Note: the PDK is modified. The flow below ran on IHP SG13G2 with a modified .lib file, in which the cells' delays, pin capacitances and power were randomly rescaled. The results are therefore not those of the original IHP SG13G2. The other PDK files (.lef, .gds, wire RC) are unchanged.

==> config.mk <==
export PLATFORM = ihp-sg13g2
export DESIGN_NAME = ps2_host_intf
export DESIGN_NICKNAME = d
export VERILOG_FILES = /design/src/rtl/ps2_host_intf.sv
export SDC_FILE = /design/constraint.sdc
export NUM_CORES = 1
export LEC_CHECK = 0
export BUFFER_PORTS_ARGS = -buffer_cell sg13g2_buf_2
export CORE_MARGIN = 20
export CORE_UTILIZATION = 53
export DETAILED_ROUTE_END_ITERATION = 8
export LIB_FILES = /design/modified/sg13g2_stdcell_typ_1p20V_25C.lib
export PLACE_DENSITY = 0.77
export SKIP_CTS_REPAIR_TIMING = 1
export SYNTH_ARGS = -nofsm -noshare
export SYNTH_HDL_FRONTEND = slang
export SYNTH_SLANG_ARGS = --single-unit
==> constraint.sdc <==
create_clock -name CLK -period 1.9 [get_ports CLK]
set_clock_uncertainty 0.1 [all_clocks]
set_input_delay 0 -clock CLK [delete_from_list [all_inputs] [get_ports CLK]]
set_output_delay 0 -clock CLK [all_outputs]
set_load 0.03 [all_outputs]
==> src/rtl/ps2_host_intf.sv <==
// PS/2 host port: filtered clock sampling, framed byte receive into a first-word
// fall-through FIFO, bit watchdog. Define PS2_TX_EN to build the host-to-device transmitter.
module ps2_host_intf #(
  parameter int FILTER_LEN     = 8,
  parameter int FIFO_DEPTH     = 4,
  parameter int TIMEOUT_CYCLES = 100000,
  parameter int INHIBIT_CYCLES = 5000
) (
  input  logic       CLK,
  input  logic       nRESET,
  input  logic       PS2_CLK_I,
  input  logic       PS2_DATA_I,
  output logic       PS2_CLK_OE,
  output logic       PS2_DATA_OE,
  output logic [7:0] RX_DATA,
  output logic       RX_VALID,
  input  logic       RX_READY,
  output logic       RX_ERROR,
  output logic       RX_OVERFLOW,
  input  logic [7:0] TX_DATA,
  input  logic       TX_WRITE,
  output logic       TX_BUSY,
  output logic       TX_ACK,
  output logic       TX_ERROR
);

  localparam int AW  = $clog2(FIFO_DEPTH);
  localparam int PW  = AW + 1;
  localparam int WDW = $clog2(TIMEOUT_CYCLES + 1);

  typedef enum logic {RX_IDLE, RX_BITS} rx_state_e;

  logic [FILTER_LEN-1:0] filt_q, filt_d;
  logic                  clk_f_q, clk_f_d;
  logic                  data_q;
  logic                  fall_edge;
  rx_state_e             rx_state_q, rx_state_d;
  logic [3:0]            rx_cnt_q, rx_cnt_d;
  logic [8:0]            rx_sr_q, rx_sr_d;
  logic [WDW-1:0]        wd_q, wd_d;
  logic                  wd_active, timeout;
  logic                  rx_err_q, rx_err_d;
  logic                  ovf_q, ovf_d;
  logic [PW-1:0]         wptr_q, wptr_d, rptr_q, rptr_d;
  logic [7:0]            mem_q [FIFO_DEPTH];
  logic                  frame_ok, push, pop, full, empty;
  logic                  tx_busy, tx_wd_active;

  // Clock is only trusted once FILTER_LEN consecutive samples agree
  always_comb begin
    filt_d    = {filt_q[FILTER_LEN-2:0], PS2_CLK_I};
    clk_f_d   = clk_f_q;
    if (&filt_q)       clk_f_d = 1'b1;
    else if (~|filt_q) clk_f_d = 1'b0;
    fall_edge = clk_f_q & ~|filt_q;
  end

  assign wd_active = (rx_state_q == RX_BITS) | tx_wd_active;
  assign timeout   = wd_active & ~fall_edge & (wd_q == WDW'(TIMEOUT_CYCLES - 1));
  assign wd_d      = (~wd_active | fall_edge | timeout) ? '0 : wd_q + WDW'(1);

  always_comb begin
    rx_state_d = rx_state_q;
    rx_cnt_d   = rx_cnt_q;
    rx_sr_d    = rx_sr_q;
    frame_ok   = 1'b0;
    rx_err_d   = 1'b0;
    case (rx_state_q)
      RX_IDLE: begin
        if (fall_edge && !data_q) begin
          rx_state_d = RX_BITS;
          rx_cnt_d   = 4'd0;
        end
      end
      RX_BITS: begin
        if (timeout) begin
          rx_state_d = RX_IDLE;
          rx_err_d   = 1'b1;
        end else if (fall_edge) begin
          if (rx_cnt_q == 4'd9) begin
            rx_state_d = RX_IDLE;
            // Odd parity: data plus parity bit must hold an odd number of ones
            if (data_q && (^rx_sr_q)) frame_ok = 1'b1;
            else                      rx_err_d = 1'b1;
          end else begin
            rx_sr_d  = {data_q, rx_sr_q[8:1]};
            rx_cnt_d = rx_cnt_q + 4'd1;
          end
        end
      end
      default: rx_state_d = RX_IDLE;
    endcase
    if (tx_busy) begin
      rx_state_d = RX_IDLE;
      frame_ok   = 1'b0;
      rx_err_d   = 1'b0;
    end
  end

  assign empty    = (wptr_q == rptr_q);
  assign full     = (wptr_q[AW] != rptr_q[AW]) && (wptr_q[AW-1:0] == rptr_q[AW-1:0]);
  assign RX_VALID = ~empty;
  assign RX_DATA  = RX_VALID ? mem_q[rptr_q[AW-1:0]] : 8'h00;
  assign pop      = RX_VALID & RX_READY;
  assign push     = frame_ok & (~full | pop);
  assign ovf_d    = frame_ok & full & ~pop;
  assign wptr_d   = wptr_q + PW'(push);
  assign rptr_d   = rptr_q + PW'(pop);

  always_ff @(posedge CLK) begin
    if (push) mem_q[wptr_q[AW-1:0]] <= rx_sr_q[7:0];
  end

  always_ff @(posedge CLK) begin
    if (!nRESET) begin
      filt_q     <= '1;
      clk_f_q    <= 1'b1;
      data_q     <= 1'b1;
      rx_state_q <= RX_IDLE;
      rx_cnt_q   <= '0;
      rx_sr_q    <= '0;
      wd_q       <= '0;
      rx_err_q   <= 1'b0;
      ovf_q      <= 1'b0;
      wptr_q     <= '0;
      rptr_q     <= '0;
    end else begin
      filt_q     <= filt_d;
      clk_f_q    <= clk_f_d;
      data_q     <= PS2_DATA_I;
      rx_state_q <= rx_state_d;
      rx_cnt_q   <= rx_cnt_d;
      rx_sr_q    <= rx_sr_d;
      wd_q       <= wd_d;
      rx_err_q   <= rx_err_d;
      ovf_q      <= ovf_d;
      wptr_q     <= wptr_d;
      rptr_q     <= rptr_d;
    end
  end

  assign RX_ERROR    = rx_err_q;
  assign RX_OVERFLOW = ovf_q;

`ifdef PS2_TX_EN
  localparam int IW = $clog2(INHIBIT_CYCLES + 1);

  typedef enum logic [2:0] {TX_IDLE, TX_INHIBIT, TX_START, TX_BITS, TX_ACKW} tx_state_e;

  tx_state_e     tx_state_q, tx_state_d;
  logic [9:0]    tx_sr_q, tx_sr_d;
  logic [3:0]    tx_cnt_q, tx_cnt_d;
  logic [IW-1:0] inh_q, inh_d;
  logic          tx_ack_q, tx_ack_d, tx_err_q, tx_err_d;
  logic          clk_oe, data_oe;

  always_comb begin
    tx_state_d = tx_state_q;
    tx_sr_d    = tx_sr_q;
    tx_cnt_d   = tx_cnt_q;
    inh_d      = inh_q;
    tx_ack_d   = 1'b0;
    tx_err_d   = 1'b0;
    clk_oe     = 1'b0;
    data_oe    = 1'b0;
    case (tx_state_q)
      TX_IDLE: begin
        if (TX_WRITE) begin
          tx_state_d = TX_INHIBIT;
          inh_d      = '0;
          tx_sr_d    = {1'b1, ~^TX_DATA, TX_DATA};
        end
      end
      TX_INHIBIT: begin
        clk_oe = 1'b1;
        if (inh_q == IW'(INHIBIT_CYCLES - 1)) tx_state_d = TX_START;
        else                                  inh_d = inh_q + IW'(1);
      end
      TX_START: begin
        data_oe = 1'b1;
        if (timeout) begin
          tx_state_d = TX_IDLE;
          tx_err_d   = 1'b1;
        end else if (fall_edge) begin
          tx_state_d = TX_BITS;
          tx_cnt_d   = 4'd0;
        end
      end
      TX_BITS: begin
        // tx_sr_q[0] is the bit currently on the wire; a 1 is sent by releasing the line
        data_oe = ~tx_sr_q[0];
        if (timeout) begin
          tx_state_d = TX_IDLE;
          tx_err_d   = 1'b1;
        end else if (fall_edge) begin
          tx_sr_d = {1'b1, tx_sr_q[9:1]};
          if (tx_cnt_q == 4'd8) tx_state_d = TX_ACKW;
          else                  tx_cnt_d = tx_cnt_q + 4'd1;
        end
      end
      TX_ACKW: begin
        if (timeout) begin
          tx_state_d = TX_IDLE;
          tx_err_d   = 1'b1;
        end else if (fall_edge) begin
          tx_state_d = TX_IDLE;
          if (!data_q) tx_ack_d = 1'b1;
          else         tx_err_d = 1'b1;
        end
      end
      default: tx_state_d = TX_IDLE;
    endcase
  end

  always_ff @(posedge CLK) begin
    if (!nRESET) begin
      tx_state_q <= TX_IDLE;
      tx_sr_q    <= '1;
      tx_cnt_q   <= '0;
      inh_q      <= '0;
      tx_ack_q   <= 1'b0;
      tx_err_q   <= 1'b0;
    end else begin
      tx_state_q <= tx_state_d;
      tx_sr_q    <= tx_sr_d;
      tx_cnt_q   <= tx_cnt_d;
      inh_q      <= inh_d;
      tx_ack_q   <= tx_ack_d;
      tx_err_q   <= tx_err_d;
    end
  end

  assign tx_busy      = (tx_state_q != TX_IDLE);
  assign tx_wd_active = (tx_state_q == TX_START) | (tx_state_q == TX_BITS) |
                        (tx_state_q == TX_ACKW);
  assign PS2_CLK_OE   = clk_oe;
  assign PS2_DATA_OE  = data_oe;
  assign TX_BUSY      = tx_busy;
  assign TX_ACK       = tx_ack_q;
  assign TX_ERROR     = tx_err_q;
`else
  logic unused_tx;
  assign unused_tx    = ^{TX_DATA, TX_WRITE};
  assign tx_busy      = 1'b0;
  assign tx_wd_active = 1'b0;
  assign PS2_CLK_OE   = 1'b0;
  assign PS2_DATA_OE  = 1'b0;
  assign TX_BUSY      = 1'b0;
  assign TX_ACK       = 1'b0;
  assign TX_ERROR     = 1'b0;
`endif

endmodule

==> ihp-sg13g2_excerpts/config.mk <==
# From ihp-sg13g2/config.mk (excerpt)
# A value set with ?= is a default, which the design's own settings replace.
export DONT_USE_CELLS += \
sg13g2_lgcp_1 \
sg13g2_sighold \
sg13g2_slgcp_1 \
sg13g2_dfrbp_2
export CORE_MARGIN ?= 17.5
export PLACE_DENSITY ?= 0.65
export MIN_ROUTING_LAYER    ?= Metal2
export MAX_ROUTING_LAYER    ?= Metal5
==> ihp-sg13g2_excerpts/tech.lef <==
# From ihp-sg13g2/lef/sg13g2_tech.lef (excerpt)
LAYER Metal2
  TYPE ROUTING ;
  DIRECTION VERTICAL ;
  PITCH 0.48 ;
  WIDTH 0.20 ;
END Metal2
LAYER Metal3
  TYPE ROUTING ;
  DIRECTION HORIZONTAL ;
  PITCH 0.42 ;
  WIDTH 0.20 ;
END Metal3
LAYER Metal4
  TYPE ROUTING ;
  DIRECTION VERTICAL ;
  PITCH 0.48 ;
  WIDTH 0.20 ;
END Metal4
LAYER Metal5
  TYPE ROUTING ;
  DIRECTION HORIZONTAL ;
  PITCH 0.42 ;
  WIDTH 0.20 ;
END Metal5
# From ihp-sg13g2/lef/sg13g2_stdcell.lef (excerpt)
SITE CoreSite
  CLASS CORE ;
  SIZE 0.48 BY 3.78 ;
END CoreSite
==> ihp-sg13g2_excerpts/setRC.tcl <==
# From ihp-sg13g2/setRC.tcl (excerpt)
# kohm/um and pF/um, for estimates until the routed wires are extracted.
set_layer_rc -layer Metal2 -resistance 2.53519E-03 -capacitance 1.69121E-04
set_layer_rc -layer Metal3 -resistance 1.54329E-03 -capacitance 1.82832E-04
set_layer_rc -layer Metal4 -resistance 6.31424E-04 -capacitance 1.66454E-04
set_layer_rc -layer Metal5 -resistance 6.84051E-04 -capacitance 8.57431E-05
set_wire_rc -signal -resistance 2.07259E-03 -capacitance 1.73072E-04
set_wire_rc -clock -resistance 2.48603E-03 -capacitance 1.44812E-04
==> ihp-sg13g2_excerpts/modified/cells.lib <==
/* Modified .lib (not the original IHP SG13G2 values) */
/* An excerpt, not the whole library; the values are the modified ones that the flow read. It holds,
   for a selection of cell families, the type with the most instances after synthesis. It also
   covers part of the worst setup path after synthesis. Delay tables are given for some arcs of that
   path, cut to the rows and columns near its slews and loads. Where several tables fit an arc's
   edges, the slowest sets its delay; tables that set no delay on this path are left out. The other
   tables are samples, cut to their first index points. Everything else is left out. */
/* /design/modified/sg13g2_stdcell_typ_1p20V_25C.lib (modified) */
library (sg13g2_stdcell_typ_1p20V_25C) {
  delay_model : table_lookup;
  capacitive_load_unit (1,pf);
  leakage_power_unit : "1pW";
  time_unit : "1ns";
  voltage_unit : "1V";
  nom_voltage : 1.2;
  power_lut_template (POWER_7x7ds1) {
    variable_1 : input_transition_time;
    variable_2 : total_output_net_capacitance;
  }
  lu_table_template (TIMING_DELAY_7x7ds1) {
    variable_1 : input_net_transition;
    variable_2 : total_output_net_capacitance;
  }
  power_lut_template (passive_POWER_7x1ds1) {
    variable_1 : input_transition_time;
  }
  cell (sg13g2_a21oi_1) {
    area : 9.072;
    cell_leakage_power : 62.9624;
    pin (Y) {
      direction : "output";
      function : "!((A1*A2)+B1)";
      timing () {
        related_pin : "A1";
        timing_sense : negative_unate;
        timing_type : combinational;
        cell_rise (TIMING_DELAY_7x7ds1) {
          index_1 ("0.0186, 0.0966");
          index_2 ("0.001, 0.0234");
          values ( \
            "0.0440956, 0.167981", \
            "0.0682889, 0.198492" \
          );
        }
      }
    }
    pin (A1) {
      direction : "input";
      capacitance : 0.00313448;
    }
    pin (A2) {
      direction : "input";
      capacitance : 0.00317147;
    }
    pin (B1) {
      direction : "input";
      capacitance : 0.00299342;
    }
  }
  cell (sg13g2_and2_1) {
    area : 9.072;
    cell_leakage_power : 72.9333;
    pin (X) {
      direction : "output";
      function : "(A*B)";
    }
    pin (A) {
      direction : "input";
      capacitance : 0.00221203;
    }
    pin (B) {
      direction : "input";
      capacitance : 0.00220642;
    }
  }
  cell (sg13g2_and3_1) {
    area : 12.7008;
    pin (X) {
      direction : "output";
      function : "(A*B*C)";
      timing () {
        related_pin : "C";
        timing_sense : positive_unate;
        timing_type : combinational;
        cell_rise (TIMING_DELAY_7x7ds1) {
          index_1 ("0.0186, 0.0966, 0.174");
          index_2 ("0.001, 0.0234");
          values ( \
            "0.0947287, 0.164058", \
            "0.12144, 0.19137", \
            "0.140557, 0.211828" \
          );
        }
      }
    }
    pin (A) {
      direction : "input";
      capacitance : 0.00220608;
    }
    pin (B) {
      direction : "input";
      capacitance : 0.00218754;
    }
    pin (C) {
      direction : "input";
      capacitance : 0.00219456;
    }
  }
  cell (sg13g2_buf_1) {
    area : 7.2576;
    cell_leakage_power : 52.9522;
    pin (X) {
      direction : "output";
      function : "A";
    }
    pin (A) {
      direction : "input";
      capacitance : 0.00255763;
    }
  }
  cell (sg13g2_buf_2) {
    area : 9.072;
    pin (X) {
      direction : "output";
      function : "A";
      timing () {
        related_pin : "A";
        timing_sense : positive_unate;
        timing_type : combinational;
        cell_rise (TIMING_DELAY_7x7ds1) {
          index_1 ("0.0186, 0.0966, 0.174");
          index_2 ("0.001, 0.0468, 0.078");
          values ( \
            "0.0712067, 0.160277, 0.215858", \
            "0.118756, 0.209198, 0.264719", \
            "0.149521, 0.241845, 0.297451" \
          );
        }
      }
    }
    pin (A) {
      direction : "input";
      capacitance : 0.00295976;
    }
  }
  cell (sg13g2_dfrbpq_1) {
    area : 48.9888;
    cell_leakage_power : 260.363;
    pin (Q) {
      direction : "output";
      function : "IQ";
      timing () {
        related_pin : "CLK";
        timing_sense : non_unate;
        timing_type : rising_edge;
        cell_fall (TIMING_DELAY_7x7ds1) {
          index_1 ("0.0186, 0.0966, 0.174");
          index_2 ("0.001, 0.0234");
          values ( \
            "0.134228, 0.181933", \
            "0.166948, 0.214762", \
            "0.188944, 0.236733" \
          );
        }
      }
    }
    pin (CLK) {
      direction : "input";
      capacitance : 0.00285277;
      internal_power () {
        rise_power (passive_POWER_7x1ds1) {
          index_1 ("0.0186, 0.0966, 0.174");
          values ( \
            "0.00961072, 0.00927463, 0.0092976" \
          );
        }
      }
    }
    pin (D) {
      direction : "input";
      capacitance : 0.00146221;
    }
    pin (RESET_B) {
      direction : "input";
      capacitance : 0.00523926;
    }
    ff (IQ,IQN) {
      clear : "RESET_B'";
      clocked_on : "CLK";
      next_state : "D";
    }
  }
  cell (sg13g2_inv_1) {
    area : 5.4432;
    cell_leakage_power : 25.2013;
    pin (Y) {
      direction : "output";
      function : "!(A)";
      timing () {
        related_pin : "A";
        timing_sense : negative_unate;
        timing_type : combinational;
        cell_rise (TIMING_DELAY_7x7ds1) {
          index_1 ("0.0186, 0.0966, 0.174");
          index_2 ("0.001, 0.0234, 0.039");
          values ( \
            "0.0211816, 0.0874438, 0.131981", \
            "0.0410284, 0.1312, 0.177512", \
            "0.0509431, 0.165861, 0.217574" \
          );
        }
      }
    }
    pin (A) {
      direction : "input";
      capacitance : 0.00367034;
    }
  }
  cell (sg13g2_mux2_1) {
    area : 18.144;
    cell_leakage_power : 155.194;
    pin (X) {
      direction : "output";
      function : "(!S*A0)+(S*A1)";
      timing () {
        related_pin : "S";
        timing_sense : negative_unate;
        timing_type : combinational;
        when : "(A0 * !A1)";
        cell_fall (TIMING_DELAY_7x7ds1) {
          index_1 ("0.0186, 0.0966, 0.174");
          index_2 ("0.001, 0.0234, 0.039");
          values ( \
            "0.20098, 0.296792, 0.349176", \
            "0.249388, 0.345096, 0.397657", \
            "0.280236, 0.375772, 0.428549" \
          );
        }
      }
      internal_power () {
        related_pin : "S";
        rise_power (POWER_7x7ds1) {
          index_1 ("0.0186, 0.0966, 0.174");
          index_2 ("0.001, 0.0234");
          values ( \
            "0.00753372, 0.00784962", \
            "0.00745791, 0.00775779", \
            "0.00743201, 0.00767313" \
          );
        }
      }
    }
    pin (A0) {
      direction : "input";
      capacitance : 0.00294738;
    }
    pin (A1) {
      direction : "input";
      capacitance : 0.00305769;
    }
    pin (S) {
      direction : "input";
      capacitance : 0.00535333;
    }
  }
  cell (sg13g2_nand2_1) {
    area : 7.2576;
    cell_leakage_power : 33.3107;
    pin (Y) {
      direction : "output";
      function : "!(A*B)";
    }
    pin (A) {
      direction : "input";
      capacitance : 0.00389601;
    }
    pin (B) {
      direction : "input";
      capacitance : 0.00402046;
    }
  }
  cell (sg13g2_nand4_1) {
    area : 10.8864;
    pin (Y) {
      direction : "output";
      function : "!(A*B*C*D)";
      timing () {
        related_pin : "D";
        timing_sense : negative_unate;
        timing_type : combinational;
        cell_fall (TIMING_DELAY_7x7ds1) {
          index_1 ("0.0966, 0.174");
          index_2 ("0.001, 0.0234");
          values ( \
            "0.180598, 0.481375", \
            "0.20999, 0.520304" \
          );
        }
      }
    }
    pin (A) {
      direction : "input";
      capacitance : 0.00387589;
    }
    pin (B) {
      direction : "input";
      capacitance : 0.00406396;
    }
    pin (C) {
      direction : "input";
      capacitance : 0.00408924;
    }
    pin (D) {
      direction : "input";
      capacitance : 0.00404911;
    }
  }
  cell (sg13g2_nor2_1) {
    area : 7.2576;
    cell_leakage_power : 38.974;
    pin (Y) {
      direction : "output";
      function : "!(A+B)";
      internal_power () {
        related_pin : "B";
        rise_power (POWER_7x7ds1) {
          index_1 ("0.0186, 0.0966, 0.174");
          index_2 ("0.001, 0.0234");
          values ( \
            "0.00193233, 0.00229375", \
            "0.00186016, 0.00207464", \
            "0.00199346, 0.0020555" \
          );
        }
      }
    }
    pin (A) {
      direction : "input";
      capacitance : 0.00377044;
    }
    pin (B) {
      direction : "input";
      capacitance : 0.00361963;
    }
  }
  cell (sg13g2_nor4_1) {
    area : 10.8864;
    pin (Y) {
      direction : "output";
      function : "!(A+B+C+D)";
      timing () {
        related_pin : "D";
        timing_sense : negative_unate;
        timing_type : combinational;
        cell_rise (TIMING_DELAY_7x7ds1) {
          index_1 ("0.3294, 0.6408, 1.263");
          index_2 ("0.001, 0.0234");
          values ( \
            "0.133695, 0.423878", \
            "0.17106, 0.520539", \
            "0.225249, 0.663044" \
          );
        }
      }
    }
    pin (A) {
      direction : "input";
      capacitance : 0.00370357;
    }
    pin (B) {
      direction : "input";
      capacitance : 0.00372372;
    }
    pin (C) {
      direction : "input";
      capacitance : 0.00368569;
    }
    pin (D) {
      direction : "input";
      capacitance : 0.00351241;
    }
  }
  cell (sg13g2_o21ai_1) {
    area : 9.072;
    cell_leakage_power : 74.7176;
    pin (Y) {
      direction : "output";
      function : "!((A1+A2)*B1)";
      timing () {
        related_pin : "A1";
        timing_sense : negative_unate;
        timing_type : combinational;
        cell_rise (TIMING_DELAY_7x7ds1) {
          index_1 ("0.0186, 0.0966");
          index_2 ("0.001, 0.0234, 0.039");
          values ( \
            "0.0935781, 0.313078, 0.463378", \
            "0.133488, 0.358445, 0.509141" \
          );
        }
      }
    }
    pin (A1) {
      direction : "input";
      capacitance : 0.00340527;
    }
    pin (A2) {
      direction : "input";
      capacitance : 0.00337401;
    }
    pin (B1) {
      direction : "input";
      capacitance : 0.00324173;
    }
  }
  cell (sg13g2_or2_1) {
    area : 9.072;
    cell_leakage_power : 47.1069;
    pin (X) {
      direction : "output";
      function : "(A+B)";
      timing () {
        related_pin : "A";
        timing_sense : positive_unate;
        timing_type : combinational;
        cell_rise (TIMING_DELAY_7x7ds1) {
          index_1 ("0.0186, 0.0966");
          index_2 ("0.001, 0.0234, 0.039");
          values ( \
            "0.0698947, 0.151703, 0.20556", \
            "0.115978, 0.198435, 0.252357" \
          );
        }
      }
    }
    pin (A) {
      direction : "input";
      capacitance : 0.0025675;
    }
    pin (B) {
      direction : "input";
      capacitance : 0.002389;
    }
  }
  cell (sg13g2_tiehi) {
    area : 7.2576;
    cell_leakage_power : 40.0656;
    pin (L_HI) {
      direction : "output";
      function : "1";
    }
  }
  cell (sg13g2_xor2_1) {
    area : 14.5152;
    cell_leakage_power : 94.2567;
    pin (X) {
      direction : "output";
      function : "(A^B)";
      timing () {
        related_pin : "A";
        timing_sense : non_unate;
        timing_type : combinational;
        cell_rise (TIMING_DELAY_7x7ds1) {
          index_1 ("0.0186, 0.0966, 0.174");
          index_2 ("0.001, 0.0234, 0.039");
          values ( \
            "0.0675351, 0.219267, 0.323188", \
            "0.100441, 0.257332, 0.361591", \
            "0.120577, 0.289374, 0.394506" \
          );
        }
      }
    }
    pin (A) {
      direction : "input";
      capacitance : 0.0075263;
    }
    pin (B) {
      direction : "input";
      capacitance : 0.00672765;
    }
  }
}
# results with the modified .lib
# == Word level (Yosys, flattened, before mapping) ==
# Memory sizes are Yosys's and may differ from the RTL's. A register that Yosys moved wholly into a read port is not among the register bits.
# Cells that the tools add are included.
# word_totals
reg_bits,49
rom_bits,0
wordCells,79
mem_bits_rw,32
mem_count,1
latch_bits,0
output_inout_bits,16
input_bits,14
# op_classes
n_lt_le_gt_ge,0
n_shift,0
n_mux,23
n_bitwise,18
n_reduce_logical,13
eq_ne,9
div_mod_pow,0
mul,0
addsub,4
# mem_list
memory,depth,width,read_ports,rd_ports_with_merged_regs,write_ports,line,source
mem_q,4,8,1,1,1,45,logic [7:0] mem_q [FIFO_DEPTH];
# op_table
cell,n
adder 17 x 1 -> 17 bit (second input constant),1
== test 17 bit (second input constant),1
2-to-1 mux 4 bit,4
2-to-1 mux 1 bit,15
parity 9 bit,1
2-to-1 mux 8 bit,1
inequality test 2 bit (second input constant),4
NOT 1 bit,8
one-hot mux 4 bit (2 select lines),1
AND reduction 4 bit,2
AND reduction 8 bit,1
OR reduction 8 bit,1
AND 1 bit,7
adder 3 x 1 -> 3 bit,2
adder 4 x 1 -> 4 bit (second input constant),1
== test 4 bit (second input constant),1
OR reduction 2 bit,2
== test 3 bit,1
logical AND 1 bit,3
bitwise OR 1 bit,3
== test 2 bit,1
logical NOT 1 bit,2
2-to-1 mux 2 bit,1
one-hot mux 1 bit (2 select lines),1
2 further kinds,2

# == Logic depth before layout (Yosys ltp) ==
# logic_depth
word_depth,11
ltp_mapped,9
mapped_depth_nobuf,6

# == Least setup slack after synthesis ==
# No wires, ideal clock.
# synth_timing
path_kind,register to register
from,reg filt_q[3]
to,mem mem_q[0][1]
setup_ns,0.111
n_path_buf,1
synth_period_minus_slack_ns,1.953
required_time_ns,1.689
stages_incl_launch_ff,8
slack_ns,-0.053
arrival_time_ns,1.742
path_cell_list,dfrbpq_1 -> nor4_2 -> nand4_1 -> nor4_1 -> mux2_2 -> and3_1 -> buf_2 -> mux2_1
# synth_via
elab_chain_cells,11
elab_cells_between_ends,12
classes_between,mux (5); bitwise (5); reduce/logical (2)
# synth_rtl
element,line,source
from (decl),33,"logic [FILTER_LEN-1:0] filt_q, filt_d;"
from (signal assigned),128,filt_q <= filt_d;
OR reduction 8 bit *,55,fall_edge = clk_f_q & ~|filt_q;
logical NOT 1 bit *,55,
AND 1 bit *,55,
NOT 1 bit,59,assign timeout = wd_active & ~fall_edge & (wd_q == WDW'(TIMEOUT_CYCLES - 1));
AND 1 bit (2 in a row),59,
2-to-1 mux 1 bit *,76,if (timeout) begin
2-to-1 mux 1 bit *,68,case (rx_state_q)
AND 1 bit *,105,assign push = frame_ok & (~full | pop);
2-to-1 mux 1 bit *,111,if (push) mem_q[wptr_q[AW-1:0]] <= rx_sr_q[7:0];
2-to-1 mux 1 bit (implied by the code) *,111,
to (decl),45,
# Every way passes the cells marked *; elsewhere a longest branch is shown, timed or not.

# == Worst setup path after layout ==
# layout_timing
from,reg filt_q[5]
to,mem mem_q[1][1]
# Same word-level chain as after synthesis.

# == Cells and area after synthesis, for the excerpt's cell types ==
# synth_cell_usage
cell,n,area_um2
dfrbpq_1,81,3968.1
nor2_1,35,254.0
mux2_1,33,598.8
xor2_1,17,246.8
buf_1,17,123.4
nand2_1,17,123.4
a21oi_1,13,117.9
and2_1,13,117.9
nand4_1,7,76.2
inv_1,6,32.7
nor4_1,5,54.4
o21ai_1,4,36.3
and3_1,3,38.1
or2_1,3,27.2
buf_2,1,9.1
tiehi,1,7.3
types not in the excerpt (16),79,1123.1
total,335,6954.6

# == Worst setup path after synthesis, arc by arc ==
# No wires, ideal clock.
# synth_path_start
path_kind,register to register
launch_clock_arrival_ns,0.0000
# synth_path_arcs
cell,pins,edge_in_out,input_slew_ns,fanout,output_load_pF,cell_delay_ns,out_arrival_ns
dfrbpq_1,CLK->Q,rise->fall,0.0000,3,0.0140,0.1542,0.1542
nor4_2,A->Y,fall->rise,0.0451,3,0.0126,0.1780,0.3322
nand4_1,D->Y,rise->fall,0.1574,5,0.0168,0.4214,0.7537
nor4_1,D->Y,fall->rise,0.3672,1,0.0030,0.1645,0.9182
mux2_2,A0->X,rise->rise,0.1500,6,0.0245,0.2714,1.1896
and3_1,C->X,rise->rise,0.1054,1,0.0030,0.1299,1.3195
buf_2,A->X,rise->rise,0.0304,8,0.0432,0.1607,1.4802
mux2_1,S->X,rise->fall,0.1235,1,0.0015,0.2621,1.7423
# synth_capture
arrival_time_ns,1.7423
required_time_ns,1.6892
slack_ns,-0.0531

# results with the modified .lib
==> metrics.yaml <==
min_path:
  hp-class: "input pin to flop"
  hold_end: "filt_q[0]$_SDFF_PN1_"
  hp-start: "PS2_CLK_I"
  holdPathStages: 3
die:
  taps: 0
  start_util_pct: 55.5
  die_area_sq_um: 23900
  die_w_microns: 155
  core-area_sq_um: 12500
  ios: 30
  rows: 29
  fp.dieH_microns: 155
cells_and_area:
  drive_above_1_share_pct: 13.0
  fillers: 582
  fin_nets: 500
  syn_to_final_growth_pct: 23.3
  antenna-diode-count: 0
worst_setup_path:
  r2r-end: "mem_q[1][1]$_DFFE_PP_"
  reg2reg_from: "filt_q[5]$_SDFF_PN1_"
  crit_path_end_kind: "flop"
  path_class: "flop to flop"
  reg2regPathDepth: 8
  cp_max_fo: 7
  worstPathCellList: "nor4_2 -> nand4_1 -> buf_2 -> nor4_2 -> mux2_2 -> nand3_1 -> buf_4 -> mux2_1"
  cp_data_arrival_time_ns: 2.27
  crit_path_frequent_cell: "nor4_2"
  reg2reg_slack_ns: -0.11
  worst-endpoint-required_ns: 2.15
  cpPeakStageDelay_ns: 0.26
  start_kind: "flop"
  worst_path_max_delay_cell: "mux2_2"
sta:
  max_freq_mhz: 496
  slew_viol_final: 0
  final-hold-violation-count: 0
  min_period_ns: 2.01
  drv_fanout: 1
  post-route-period-util_pct: 106
  fin_ws_ns: -0.115
  tns_ns: -1.11
  worstMarginPinSlew_ns: 0.390
  finalSetupViolCount: 19
  rsz0062_at_grt: "true"
  max_slew_margin_pct: 84.4
cts:
  cts-root-buf: "buf_4"
  cts.htree.levels: 4
  cts.sinks: 81
  cts.path.max_buffers: 2
  cts_tree: "done"
  insertion_delay_ns: 0.46
  cts.clk_slew.worst_paths_ns: 0.05
  numCtsBuffers: 17
logic_synthesis:
  netlist_area_sq_um: 6950
  synth_cells: 335
  synth-main-ff-cell: "dfrbpq_1"
  yosysUniqueCellTypes: 32
  ys_warn_count: 1
  seq_area_frac_synth_pct: 57.1
  syn_area_per_cell_sq_um: 20.8
  ys_ff_latch: 81
  synth.area.top_cells: "dfrbpq_1, mux2_1, mux4_1, nor2_1, xor2_1"
  synth_top_cell_area_share_pct: 57.1
  synth.largest_area_cell: "dfrbpq_1"
routing:
  vias: 2575
  routed_wl_microns: 10200
  drtPass1Iterations: 4
  drc: 0
  antenna_left: 0
  drt_iter0_markers: 213
  wl_per_cell_microns: 20.4
  vias_per_cell: 5.16
placement:
  io_buffers: 15
  place.gp.congestion: 0.480
  dp_hpwl_microns: 7470
outcome:
  status: "complete, but fails checks"
  violations: "max-fanout violations, negative setup slack"
global_route:
  antenna_found_initial: 0
  grt.total_usage_pct: 6.03
  grt_pass1_vias: 2690
  gr-total-overflow: 0
  grt_max_degree: 17
  grt_pass1_wl_microns: 16200
power_and_ir_drop:
  power-per-cell-area_nw_per_um2: 401
  peakVddDrop_mv: 6.62
  finalPower_uw: 3440
  p_leak_uw: 0.186
flow_run:
  cap_violations: 0
## power breakdown
group,internal [uW],total (uW),switching [uW]
combinational,14.6,53.2,38.5
clock,930,1410,478
sequential,1980,1980,2.24
total,2920,3440,518
## layout make-up
class	count	area [sq um]	share of cell area, %
Sequential cell	81	3970	46.3
Timing Repair Buffer	69	635	7.40
Inverter	6	32.7	0.381
Multi-Input combinational cell	225	2790	32.5
Tie cell	86	624	7.28
Clock buffer	32	528	6.15
## critical path: cells and delay by family (launching register included)
kind / cells / cell delay [ns]
multiplexers: 2 / 0.49
AND/OR/NAND/NOR: 4 / 0.74
buffers and inverters: 2 / 0.41
flip-flops: 1 / 0.17
## how the worst max path moves through the flow
| stage | from | endpoint |
|---|---|---|
| 3_5_place_dp | filt_q[5]$_SDFF_PN1_ | mem_q[1][1]$_DFFE_PP_ |
| 6_report | filt_q[5]$_SDFF_PN1_ | mem_q[1][1]$_DFFE_PP_ |
| 3_3_place_gp | filt_q[5]$_SDFF_PN1_ | mem_q[1][3]$_DFFE_PP_ |
| 2_1_floorplan | filt_q[5]$_SDFF_PN1_ | mem_q[2][0]$_DFFE_PP_ |
| 5_1_grt | filt_q[5]$_SDFF_PN1_ | mem_q[1][1]$_DFFE_PP_ |
| 4_1_cts | rptr_q[0]$_SDFF_PN0_ | RX_DATA[7] |
## per-layer routing
layer | up-vias | track usage [%] | share of wire (%) | wire [microns]
Metal1 | 1434 | - | - | -
Metal3 | 36 | 8.78 | 39 | 3920
Metal4 | 0 | 0 | 1.5 | 150
Metal5 | - | 0 | 0 | 0
Metal2 | 1105 | 16.3 | 60 | 6110
## sequential cells by signal (all words and copies together), names as in the netlist
register	flops
RX_ERROR	1
RX_OVERFLOW	1
clk_f_q	1
data_q	1
filt_q	8
mem_q	32
rptr_q	3
rx_cnt_q	4
rx_sr_q	9
rx_state_q	1
wd_q	17
wptr_q	3
## stage by stage
step / hold slack (ns) / cell area, sq um / std cells / util, % / worst slack [ns]
global route: 0.105 / 8580 / 499 / 68.5 / -0.303
global placement: 0.119 / 7890 / 457 / 63.0 / -0.0261
floorplan: 0.0309 / 7580 / 419 / - / -0.0395
detailed placement: 0.117 / 7890 / 458 / 63.0 / -0.107
CTS: -0.367 / 8420 / 490 / 67.2 / -0.319
finish: 0.125 / 8580 / 499 / 68.5 / -0.115
## placed cells by master (no fill, tap or decap), drive strengths merged, types with 8 or more instances in the layout
cell and instances:
a21oi 13, buf 96, dfrbpq 81, nand2b 11
mux2 34, tiehi 81, mux4 8, nand2 17
xor2 17, nor2 35, xnor2 16, nand3 12
nor2b 11, and2 13
## cell families (layout without fill, tap and decap cells)
logic type | after synthesis | in the layout | share of synthesized area, %
compound gates | 22 | 22 | 3.13
xor+xnor | 33 | 33 | 6.89
buf+inv | 27 | 107 | 3.00
flops | 81 | 81 | 57.1
mux | 42 | 42 | 13.3
other cells | 2 | 86 | 0.209
simple gates | 128 | 128 | 16.4
## synthesized netlist by cell type, types with 3 or more instances
cell / n
xnor2_1: 16
nand4_1: 7
nand2_1: 17
xor2_1: 17
nor2b_1: 11
inv_1: 6
o21ai_1: 4
dfrbpq_1: 81
a21o_1: 3
nor3_1: 4
buf_1: 17
nor2_1: 35
a21oi_1: 13
mux4_1: 8
and2_1: 13
and3_1: 3
buf_4: 3
nor4_1: 5
mux2_1: 33
nand2b_1: 11
or2_1: 3
nand3_1: 12
(Power assumes the default switching activity.)
